$ cat config.mk
export PLATFORM = asap7
export DESIGN_NAME = reg_scoreboard
export DESIGN_NICKNAME = d
export VERILOG_FILES = /design/src/rtl/reg_scoreboard.sv
export SDC_FILE = /design/constraint.sdc
export NUM_CORES = 1
export LEC_CHECK = 0
export BUFFER_PORTS_ARGS = -buffer_cell BUFx4_ASAP7_75t_R
export CORE_MARGIN = 3
export CORE_UTILIZATION = 57
export CORNER = TC
export DETAILED_ROUTE_END_ITERATION = 8
export PLACE_DENSITY_LB_ADDON = 0.25
export RECOVER_POWER = 50
export SYNTH_ARGS = -nofsm -noshare
export SYNTH_HDL_FRONTEND = slang
export SYNTH_SLANG_ARGS = --single-unit
$ cat constraint.sdc
# times in ps, capacitances in fF
create_clock -name clk -period 440 [get_ports clk]
set_input_delay 22 -clock clk [delete_from_list [all_inputs] [get_ports clk]]
set_output_delay 22 -clock clk [all_outputs]
set_load 2 [all_outputs]
$ cat src/rtl/reg_scoreboard.sv
// rtl/reg_scoreboard.sv - GRF write scoreboard with hazard stall; optional stall statistic under SCOREBOARD_STATS_EN
module reg_scoreboard (
  input  logic        clk,
  input  logic        reset,
  input  logic        issue_valid,
  input  logic [4:0]  issue_dst,
  input  logic [1:0]  issue_tnew,
  input  logic [4:0]  rs_addr,
  input  logic [4:0]  rt_addr,
  input  logic [1:0]  rs_tuse,
  input  logic [1:0]  rt_tuse,
  input  logic        wb_we,
  input  logic [4:0]  wb_addr,
  output logic        stall,
  output logic        err,
  output logic [31:0] stall_cnt
);

  // Entry 0 is carried for uniform indexing but never leaves its reset value.
  logic [1:0] cnt_q  [32];
  logic [1:0] cnt_d  [32];
  logic [1:0] tnew_q [32];
  logic [1:0] tnew_d [32];
  logic       err_q;
  logic       err_d;
  logic       blk_rs;
  logic       blk_rt;
  logic       iss_ok;

  // Hazard check on pre-edge state; a single in-flight writer retiring this
  // cycle is covered by the register file's write-through.
  always_comb begin
    blk_rs = (rs_addr != 5'd0) && (cnt_q[rs_addr] != 2'd0) &&
             (tnew_q[rs_addr] > rs_tuse) &&
             !(wb_we && (wb_addr == rs_addr) && (cnt_q[rs_addr] == 2'd1));
    blk_rt = (rt_addr != 5'd0) && (cnt_q[rt_addr] != 2'd0) &&
             (tnew_q[rt_addr] > rt_tuse) &&
             !(wb_we && (wb_addr == rt_addr) && (cnt_q[rt_addr] == 2'd1));
    stall  = blk_rs | blk_rt;
    iss_ok = issue_valid && !stall && (issue_dst != 5'd0);
  end

  // Per-register bookkeeping: count writers in flight, age the youngest
  // writer's latency, flag over/underflow of the writer count.
  always_comb begin
    err_d = err_q;
    for (int r = 0; r < 32; r++) begin
      logic       hit_iss;
      logic       hit_wb;
      logic [1:0] tdec;
      hit_iss   = iss_ok && (issue_dst == 5'(r));
      hit_wb    = wb_we && (wb_addr == 5'(r)) && (r != 0);
      tdec      = (tnew_q[r] != 2'd0) ? tnew_q[r] - 2'd1 : 2'd0;
      cnt_d[r]  = cnt_q[r];
      tnew_d[r] = tdec;
      if (hit_iss && hit_wb) begin
        // One writer retires as another enters: count is unchanged.
        if (cnt_q[r] == 2'd0) begin
          err_d = 1'b1;
        end
        tnew_d[r] = issue_tnew;
      end else if (hit_iss) begin
        if (cnt_q[r] == 2'd3) begin
          err_d = 1'b1;
        end else begin
          cnt_d[r] = cnt_q[r] + 2'd1;
        end
        tnew_d[r] = issue_tnew;
      end else if (hit_wb) begin
        if (cnt_q[r] == 2'd0) begin
          err_d = 1'b1;
        end else begin
          cnt_d[r] = cnt_q[r] - 2'd1;
        end
      end
      // No writer left means nothing to wait for.
      if (cnt_d[r] == 2'd0) begin
        tnew_d[r] = 2'd0;
      end
    end
  end

  // State register; reset wins over any same-cycle issue or writeback.
  always_ff @(posedge clk) begin
    if (reset) begin
      for (int r = 0; r < 32; r++) begin
        cnt_q[r]  <= 2'd0;
        tnew_q[r] <= 2'd0;
      end
      err_q <= 1'b0;
    end else begin
      for (int r = 0; r < 32; r++) begin
        cnt_q[r]  <= cnt_d[r];
        tnew_q[r] <= tnew_d[r];
      end
      err_q <= err_d;
    end
  end

  assign err = err_q;

`ifdef SCOREBOARD_STATS_EN
  logic [31:0] stall_cnt_q;
  logic [31:0] stall_cnt_d;

  // Count cycles in which a requested issue was held back; wraps naturally.
  always_comb begin
    stall_cnt_d = stall_cnt_q + ((issue_valid && stall) ? 32'd1 : 32'd0);
  end

  // Statistic register.
  always_ff @(posedge clk) begin
    if (reset) begin
      stall_cnt_q <= 32'd0;
    end else begin
      stall_cnt_q <= stall_cnt_d;
    end
  end

  assign stall_cnt = stall_cnt_q;
`else
  assign stall_cnt = 32'h0;
`endif

endmodule
==> run_results.csv, run 1 <==
group,metric,value,unit
setup_path,reg2reg_depth,15,
timing,setup_slack,-66.4,ps
logic_synthesis,yosys-top-cells-count,"157 x AO21x1, 157 x INVx1, 150 x NAND2x1",
clocking,root_buffer,"BUFx4",
pwr,p_leak,241,nW
logic_synthesis,ys_seq_elements,127,
final_layout,nets,1920,
detailed_routing,drtIter0Drc,497,
setup_path,crit_path_start,"cnt_q[19][1]",
setup_path,cp_data_required_time,523,ps
setup_path,rr_endpoint,"err",
final_layout,syn_to_final_growth,22.4,%
logic_synthesis,synthTopCellsByArea,"DFFHQNx1 21%, AO21x1 7.9%, NAND2x1 7.5%, AND2x2 6.9%, OA211x2 6.4%",
final_layout,drive_gt1_share,43.9,%
floorplan,row_count,63,
floorplan,io_pins,64,
clocking,clock-sinks,127,
clocking,insertion_delay,92,ps
clocking,h-tree-depth,4,
timing,post-route-period-util,115,%
min_path,holdCritPathClass,"input pin to flip-flop",
grt,grt_pass1_vias,14401,
final_layout,finalNonFillerCells,2029,
placed_design,place_area,197,µm²
clocking,ctsLongestPathBuffers,2,
detailed_routing,drt_pass1_iterations,4,
timing,max_freq,1970,MHz
placed_design,post-place-ws,-74.9,ps
clocking,clkTransAtPathRegs,17,ps
timing,tightest_slew,219,ps
timing,finalCriticalPeriod,506,ps
logic_synthesis,synth.distinct_cells,42,
setup_path,path_max_fanout,8,
logic_synthesis,syn-cell-area,174,µm²
detailed_routing,drc,0,
placed_design,place_inst,1938,
logic_synthesis,synth_compound_area_share,30.3,%
grt,grt_overflow,0,
detailed_routing,via_count,16806,
pwr,share_clk_of_total_power,39.6,%
setup_path,worst-endpoint-arrival,589,ps
logic_synthesis,synth_comb_area_leader,"simple AND/OR/NAND/NOR gates",
pwr,combPwrFrac,26.2,%
floorplan,dieArea,551,µm²
run,drv_cap,0,
final_layout,nFillCells,1503,
placed_design,gp_congestion,0.690,
timing,grt_setup_unrepaired,"true",
logic_synthesis,synth_xor_area_share,2.12,%
floorplan,core,297,µm²
final_layout,stdcell_area,213,µm²
setup_path,critPathLaunchType,"flip-flop",
logic_synthesis,synthFlopType,"DFFHQNx1",
timing,skew,7.42,ps
pwr,peakVddDrop,0.00304,V
logic_synthesis,synth_top_area_cell,"DFFHQNx1",
logic_synthesis,netlist_instances,1617,
detailed_routing,via_per_inst,8.28,
logic_synthesis,synthSimpleGateAreaFrac,34.4,%
grt,grt.total_usage,11.8,%
logic_synthesis,ys_async_sr_fraction,0,%
floorplan,dieWidth,23.5,µm
setup_path,critPathCaptureType,"flip-flop",
detailed_routing,drt-total-wl,5.70,mm
setup_path,r2r_start,"cnt_q[19][1]",
run_status,violations,"setup timing",
floorplan,die_y,23.5,µm
grt,grt_pass1_wl,8.20,mm
pwr,p_sw_share,29.3,%
logic_synthesis,yosysWarnings,1,
logic_synthesis,synth_adder_area_share,1.28,%
timing,hold_viol,0,
pwr,p_switching,0.000297,W
placed_design,hpwl,4.36,mm
pwr,sequentialPowerShare,34.1,%
timing,finalMaxSlewViolations,0,
pwr,p_int,0.000716,W
logic_synthesis,synth_top_area_share,21.3,%
setup_path,r2r_slack,-66,ps
pwr,p_per_area,4760,nW/µm²
final_layout,diodes,0,
detailed_routing,wire_per_inst,2.81,µm
run_status,status,"finished with violations",
logic_synthesis,seq_area_frac_synth,21.3,%
logic_synthesis,avgSynthCellArea,0.108,µm²
setup_path,endpoint,"err",
timing,setup_viol,126,
clocking,tritoncts,"built",
placed_design,numPortBuffers,31,
detailed_routing,ant_nets,0,
floorplan,initial_utilization,58.7,%
timing,max_slew_margin,31.7,%
pwr,p_total,0.00101,W
grt,grt_max_degree,34,
setup_path,worstSetupPathType,"flip-flop to flip-flop",
clocking,cts_buffers,17,
==> cell usage in the layout, fill, tap and decap left out, types with 34 or more instances in the layout <==
master,netlist,final
BUFx3,18,259
AND3x1,92,85
OR3x1,125,119
OA21x2,84,84
NOR2x1,83,75
DFFHQNx1,127,127
BUFx6f,6,60
OA211x2,96,96
AO21x1,157,156
AND2x2,138,129
TIELOx1,1,34
NAND2x1,150,147
INVx1,157,149
AOI21x1,40,40
==> kinds of logic after synthesis <==
| logic type | after synthesis |
|---|---|
| fa+ha+maj | 17 |
| compound gates | 477 |
| simple gates | 667 |
| other cells | 1 |
| flops | 127 |
| buf+inv | 305 |
| xor+xnor | 23 |
==> worst max-delay path, cell delays in order, from the launching register on <==
cell and delay, ps:
DFFHQNx1 69, INVx1 21, AO21x1 23, AOI211x1 25, OA33x2 46, OA211x2 38
AOI21x1 15, AOI22x1 19, INVx3 22, BUFx2 37, BUFx3 25, NOR3x1 12
OR4x1 37, OR4x1 36, OR4x1 42, OA31x2 25
==> power by group through the flow <==
stage,Combinational (W),Sequential [W],Clock [W]
after floorplan,0.000165,0.000358,0
after global placement,0.000206,0.000357,0
after detailed placement,0.000207,0.000357,0
after CTS,0.000245,0.000346,0.000400
after global routing,0.000271,0.000346,0.000411
final,0.000266,0.000346,0.000402
==> layer usage <==
layer,GRT usage [%],vias up,wire [µm]
M3,23.9,1711,2720
M5,2.72,12,210
M2,24.6,8762,1680
M4,5.94,203,1080
M1,-,6118,-
M6,0,0,7
M7,0,-,0
==> worst min path at each step <==
| stage | startpoint | cells past startpoint | slack [ps] | to |
|---|---|---|---|---|
| floorplan | reset | 1 | 18 | cnt_q[27][1] |
| global placement | tnew_q[24][0] | 2 | 64 | tnew_q[24][1] |
| detailed placement | tnew_q[24][0] | 2 | 66 | tnew_q[24][1] |
| CTS | reset | 5 | 10 | tnew_q[20][1] |
| global route | issue_tnew[1] | 4 | 13 | tnew_q[15][1] |
| finish | issue_tnew[1] | 4 | 14 | tnew_q[15][1] |
==> stage by stage <==
stage / setup TNS (ps) / hold WS (ps) / utilization, %
floorplan: -1551 / 17.7 / -
global placement: -5602 / 64.4 / 66.3
detailed placement: -5624 / 66.4 / 66.3
CTS: -3593 / 9.67 / 70.8
global route: -4965 / 13.1 / 71.8
finish: -4143 / 14.4 / 71.8
==> layout make-up <==
type / count / area, µm² / share of cell area, %
inverters: 162 / 7.33 / 3.44
clock inverters: 9 / 0.787 / 0.369
repair buffers: 364 / 36.8 / 17.3
well taps: 126 / 3.67 / 1.72
tie cells: 34 / 1.49 / 0.698
flip-flops and latches: 127 / 37.0 / 17.4
clock buffers: 23 / 4.88 / 2.29
multi-input cells: 1184 / 121 / 56.8
==> registers in the layout (all words and copies together), names as in the netlist <==
signal  cells
tnew_q     64
err         1
cnt_q      62
==> repair_timing <==
item,CTS,global route
gates resized for setup,84,28
setup endpoints to repair,120,126
pin swaps,76,57
endpoints found under the hold margin,27,0
setup buffers,33,21
cloned,0,2
hold buffers,5,0
No activity file was read; power rests on OpenSTA's default activity.
==> inputs of run 2 (changes only) <==
ABC_AREA = 1   (was not set)
SLEW_MARGIN = 10   (was not set)
==> run 2 against run 1 <==
Against the previous run: critical path depth is 1 higher; sequential share of layout area increased by 0.43 points; register-to-register slack better by 59 ps; via count down 6.6%; the flow still finishes with violations (setup timing); largest cell class unchanged; clock power decreased by 9.7%.
==> run_results.csv, run 2 <==
group,metric,value,unit
run_status,status,"finished with violations",
run_status,violations,"setup timing",
final_layout,drive_gt1_share,32.1,%
pwr,p_total,0.000899,W
setup_path,critPathCaptureType,"flip-flop",
setup_path,worst-endpoint-arrival,528,ps
final_layout,mostFrequentLayoutCells,"234 x NOR2x1, 182 x NAND2x1, 175 x BUFx3, 161 x INVx1, 147 x AO21x1",
timing,setup_slack,-7.64,ps
detailed_routing,drtIter0Drc,325,
logic_synthesis,synthSimpleGateAreaFrac,33.1,%
pwr,p_per_area,4320,nW/µm²
logic_synthesis,synth_comb_area_leader,"compound AO/OA/AOI/OAI gates",
placed_design,gp_congestion,0.672,
final_layout,largest_reg_flops,64,
logic_synthesis,synth_top_area_share,20.3,%
pwr,peakVddDrop,0.00292,V
setup_path,reg2reg_depth,16,
run,drv_cap,0,
final_layout,nets,1893,
floorplan,dieArea,570,µm²
final_layout,largest-register,"tnew_q",
detailed_routing,ant_nets,0,
timing,skew,6.84,ps
detailed_routing,via_count,15696,
floorplan,dieWidth,23.9,µm
setup_path,cp_data_required_time,520,ps
clocking,clock-sinks,127,
timing,max_freq,2230,MHz
grt,grt_pass1_vias,13736,
setup_path,rr_endpoint,"tnew_q[11][0]",
grt,grt.total_usage,11.0,%
placed_design,place_area,200,µm²
logic_synthesis,synth_most_common_cell,"NOR2x1",
setup_path,r2r_slack,-8,ps
logic_synthesis,netlist_instances,1669,
final_layout,diodes,0,
timing,hold_viol,0,
final_layout,syn_to_final_growth,14.3,%
detailed_routing,drt_pass1_iterations,4,
pwr,p_leak,218,nW
floorplan,row_count,65,
final_layout,stdcell_area,208,µm²
placed_design,numPortBuffers,31,
grt,grt_pass1_wl,7.72,mm
floorplan,core,313,µm²
clocking,cts_buffers,17,
logic_synthesis,synth_adder_area_share,0,%
setup_path,critPathLaunchType,"flip-flop",
timing,finalMaxSlewViolations,0,
clocking,root_buffer,"BUFx4",
final_layout,layout_commonest_cell,"NOR2x1",
logic_synthesis,synth_compound_area_share,34.6,%
detailed_routing,drt-total-wl,5.31,mm
grt,grt_max_degree,59,
logic_synthesis,synth.distinct_cells,44,
detailed_routing,drc,0,
detailed_routing,wire_per_inst,2.65,µm
min_path,holdCritPathClass,"input pin to flip-flop",
logic_synthesis,synth_top_area_cell,"DFFHQNx1",
setup_path,r2r_start,"tnew_q[19][1]",
logic_synthesis,syn-cell-area,182,µm²
logic_synthesis,yosysWarnings,1,
clocking,h-tree-depth,4,
final_layout,fin_util,66.6,%
logic_synthesis,seq_area_frac_synth,20.3,%
timing,setup_viol,19,
final_layout,ff_latch_area,37.1,µm²
floorplan,io_pins,64,
final_layout,nFillCells,1639,
clocking,tritoncts,"built",
logic_synthesis,yosys-top-cells-count,"237 x NOR2x1, 192 x NAND2x1, 182 x INVx1",
clocking,clkTransAtPathRegs,16,ps
logic_synthesis,synthFlopType,"DFFHQNx1",
placed_design,post-place-ws,-35.6,ps
logic_synthesis,synthTopCellsByArea,"DFFHQNx1 20%, NOR2x1 11%, NAND2x1 9.2%, OAI21x1 8.2%, AOI21x1 8.0%",
final_layout,multiInputGateArea,126,µm²
min_path,hold_end,"cnt_q[26][1]",
logic_synthesis,ys_seq_elements,127,
timing,post-route-period-util,102,%
clocking,ctsLongestPathBuffers,2,
detailed_routing,via_per_inst,7.84,
timing,grt_setup_unrepaired,"true",
min_path,whs_path_depth,3,
placed_design,hpwl,4.28,mm
timing,finalCriticalPeriod,448,ps
grt,grt_overflow,0,
floorplan,die_y,23.9,µm
timing,setup_tns,-69.8,ps
logic_synthesis,synth_xor_area_share,0.881,%
logic_synthesis,ys_async_sr_fraction,0,%
min_path,hold_start,"reset",
timing,max_slew_margin,64.4,%
logic_synthesis,avgSynthCellArea,0.109,µm²
setup_path,path_max_fanout,7,
floorplan,initial_utilization,58.2,%
timing,tightest_slew,114,ps
setup_path,worstSetupPathType,"flip-flop to flip-flop",
clocking,insertion_delay,89,ps
## run 2: changes by cell type in the layout (fill, tap and decap cells not counted), sizes merged, moves of 70 or more
cell / before / now
AND2: 138 / 68
OAI21: 29 / 128
OR3: 125 / 12
AOI21: 40 / 125
BUF: 387 / 286
NOR2: 83 / 242
## run 2: area by class of cell
type	instances	area share, %
multi-input combinational	1230	60.4
sequential	127	17.8
timing repair buffer	260	12.5
inverter	193	4.30
clock buffer	26	2.30
tap	130	1.82
tie	34	0.714
clock inverter	3	0.105
## run 2: cell families (layout without fill, tap and decap cells)
kind of cell | count (synthesis) | count (layout)
flip-flops | 127 | 127
AO/OA/AOI/OAI | 577 | 577
AND/OR/NAND/NOR | 643 | 643
buffers and inverters | 311 | 482
XOR/XNOR | 10 | 10
other | 1 | 34
## run 2: worst max-delay path by stage
stage	startpoint	endpoint	slack, ps
2_1_floorplan	cnt_q[25][1]	err	-9
3_3_place_gp	rt_addr[0]	tnew_q[2][1]	-32
3_5_place_dp	rt_addr[0]	tnew_q[8][1]	-36
4_1_cts	cnt_q[20][1]	tnew_q[13][1]	-0.7
5_1_grt	cnt_q[19][1]	err	-21
6_report	tnew_q[19][1]	tnew_q[11][0]	-8
## run 2: metal layers
metal / global-route usage [%] / routed length, µm / vias up / part of all wire, %
M7: 0 / 0 / - / 0
M6: 0 / 0 / 0 / 0
M5: 2.53 / 162 / 0 / 3.1
M4: 4.50 / 866 / 123 / 16
M3: 21.9 / 2510 / 1314 / 47
M2: 24.5 / 1770 / 8364 / 33
M1: - / - / 5895 / -
## run 2: through the flow
| step | hold WS (ps) | cells |
|---|---|---|
| global route | 3.35 | 2003 |
| detailed placement | 77.4 | 1950 |
| finish | 7.80 | 2003 |
| global placement | 77.0 | 1950 |
| CTS | 0.689 | 1987 |
| floorplan | 41.4 | 1702 |
## run 2: worst max-delay path, cell delays in order, from the launching register on
cell	delay, ps
DFFHQNx1	69
NOR2x1	20
OAI21x1	13
AOI21x1	23
NOR3x1	23
NAND2x1	21
NAND2x1	13
AOI21x1	25
NAND3x2	21
NAND3x2	28
BUFx6f	25
NOR2x2	23
BUFx6f	29
AO21x1	20
OA211x2	37
OR2x2	26
OA21x2	18
## run 2: power by group
group	internal (W)	switching [W]
Sequential	0.000346	0.00000197
Clock	0.000220	0.000143
Combinational	0.0000698	0.000118
## run 2: timing repair
item | CTS | global route
setup buffers | 7 | 13
gates resized for setup | 3 | 27
pin swaps | 1 | 15
hold buffers | 1 | 2
endpoints found under the hold margin | 2 | 6
gates cloned | 0 | 1
setup endpoints to repair | 24 | 58
==> inputs of run 3 (changes only) <==
CORE_UTILIZATION = 60   (was 57)
clock period = 520 ps   (was 440 ps; I/O delays follow)
==> run 3 against run 2 <==
Against the previous run: via count fell by 3.9%; register-to-register slack improved by 30 ps; largest cell class unchanged; non-clock buffer count decreased by 160; global-route usage down 0.16 points; clock power up 4%; clock-buffer cell count fell by 3; the flow now finishes without violations; worst setup slack better by 30 ps; sequential power down 16%; clock skew is 0.10 ps higher; cell count down 8.0%; power shrank 9.8%; first-iteration DRC count decreased by 0.31%.
==> run_results.csv, run 3 (same netlist as run 2, synthesis figures left out) <==
group,metric,value,unit
setup_path,reg2reg_depth,18,
grt,grt.total_usage,10.9,%
timing,grt_setup_unrepaired,"false",
floorplan,dieWidth,23.4,µm
final_layout,syn_to_final_growth,5.33,%
clocking,cts_buffers,17,
timing,skew,6.94,ps
clocking,root_buffer,"BUFx4",
floorplan,core,296,µm²
clocking,ctsLongestPathBuffers,2,
setup_path,cp_data_required_time,597,ps
grt,grt_max_degree,37,
placed_design,hpwl,4.08,mm
clocking,clkTransAtPathRegs,19,ps
placed_design,numPortBuffers,31,
pwr,share_clk_of_total_power,46.7,%
clocking,cts_resized,0,
detailed_routing,wire_per_inst,2.80,µm
final_layout,largest_reg_flops,64,
timing,finalMaxSlewViolations,0,
clocking,post_cts.repair.setup_buffers,0,
clocking,clock-sinks,127,
grt,grt_pass1_wl,7.50,mm
clocking,insertion_delay,90,ps
floorplan,dieArea,548,µm²
final_layout,largest-register,"tnew_q",
final_layout,diodes,0,
timing,setup_tns,0,ps
timing,finalCriticalPeriod,498,ps
run,drv_cap,0,
placed_design,post-place-ws,25.0,ps
timing,setup_slack,21.9,ps
clocking,h-tree-depth,4,
detailed_routing,drt-total-wl,5.15,mm
grt,grt_pass1_vias,13040,
pwr,p_switching,0.000237,W
pwr,p_int,0.000574,W
floorplan,initial_utilization,61.5,%
timing,max_slew_margin,62.5,%
timing,hold_viol,0,
clocking,tritoncts,"built",
timing,tightest_slew,120,ps
run_status,status,"complete, no violations",
detailed_routing,via_count,15080,
min_path,whs_path_depth,2,
pwr,p_per_area,4230,nW/µm²
final_layout,nets,1733,
setup_path,path_max_fanout,7,
grt,grt_overflow,0,
floorplan,row_count,63,
pwr,sequentialPowerShare,36.2,%
detailed_routing,ant_nets,0,
pwr,p_leak,185,nW
setup_path,worst-endpoint-arrival,575,ps
timing,holdWs,6.38,ps
detailed_routing,drt_pass1_iterations,4,
min_path,holdCritPathClass,"input pin to flip-flop",
pwr,p_sw_share,29.2,%
final_layout,layout_commonest_cell,"NOR2x1",
timing,max_freq,2010,MHz
pwr,peakVddDrop,0.00340,V
detailed_routing,drc,0,
setup_path,critPathLaunchType,"flip-flop",
placed_design,gp_congestion,0.641,
detailed_routing,via_per_inst,8.19,
timing,setup_viol,0,
setup_path,critPathCaptureType,"flip-flop",
final_layout,drive_gt1_share,23.3,%
pwr,combPwrFrac,17.0,%
final_layout,mostFrequentLayoutCells,"238 x NOR2x1, 196 x NAND2x1, 183 x INVx1, 147 x AO21x1, 128 x OAI21x1",
detailed_routing,drtIter0Drc,324,
setup_path,worstSetupPathType,"flip-flop to flip-flop",
floorplan,die_y,23.4,µm
timing,post-route-period-util,95.8,%
floorplan,io_pins,64,
==> run 3: cell type report <==
cell class                 count  area, µm²
clock buffer                  23       5.53
clock inverter                 9       1.12
fill                        1679        104
inverter                     193       8.62
multi-input combinational   1230        124
sequential                   127       37.0
tap                          126       3.67
tie                           34       1.49
timing repair buffer         100       9.80
==> run 3: final timing paths <==
check,start,endpoint,slack (ps)
worst max-delay path,cnt_q[15][1],err,22
worst min register to register,tnew_q[2][0],tnew_q[2][1],76
worst max register to register,cnt_q[15][1],err,22
worst min-delay path,issue_tnew[1],tnew_q[7][1],6
==> run 3: power groups by stage <==
stage          Clock, W  Combinational (W)  Sequential, W
6_report       0.000379           0.000138       0.000294
2_1_floorplan         0           0.000118       0.000303
5_1_grt        0.000389           0.000142       0.000293
4_1_cts        0.000379           0.000137       0.000294
3_3_place_gp          0           0.000136       0.000304
3_5_place_dp          0           0.000137       0.000304
==> run 3: per-layer routing <==
layer | global-route usage [%] | wire length [µm] | vias up
M1 | - | - | 5580
M2 | 24.3 | 1730 | 8052
M3 | 21.8 | 2460 | 1327
M4 | 4.66 | 844 | 115
M5 | 1.72 | 109 | 6
M6 | 0 | 3 | 0
M7 | 0 | 0 | -
==> run 3: metrics by stage <==
| step | utilization (%) | cell area (µm²) | total power, W | cells |
|---|---|---|---|---|
| 5_1_grt | 64.8 | 192 | 0.000825 | 1842 |
| 2_1_floorplan | - | 183 | 0.000421 | 1702 |
| 3_5_place_dp | 62.8 | 186 | 0.000440 | 1809 |
| 3_3_place_gp | 62.8 | 186 | 0.000439 | 1809 |
| 6_report | 64.8 | 192 | 0.000811 | 1842 |
| 4_1_cts | 65.1 | 193 | 0.000810 | 1842 |
==> run 3: timing repair <==
item / CTS / global route
endpoints found under the setup margin: 0 / 0
hold endpoints to repair: 2 / 0
hold buffers: 1 / 0
==> run 3: critical path, stage by stage, from the launching register on <==
cell      delay, ps
DFFHQNx1         69
INVx1            42
OA21x2           35
OAI21x1          10
AO21x1           23
OAI21x1          15
OAI21x1          12
NAND2x1          28
NAND3x2          16
NAND3x1          28
NOR2x2           33
BUFx2            42
NAND2x2          19
NOR2x1           18
NAND2x1          17
NAND2x1          13
AO21x1           30
NOR2x1           19
AOI21x1          12
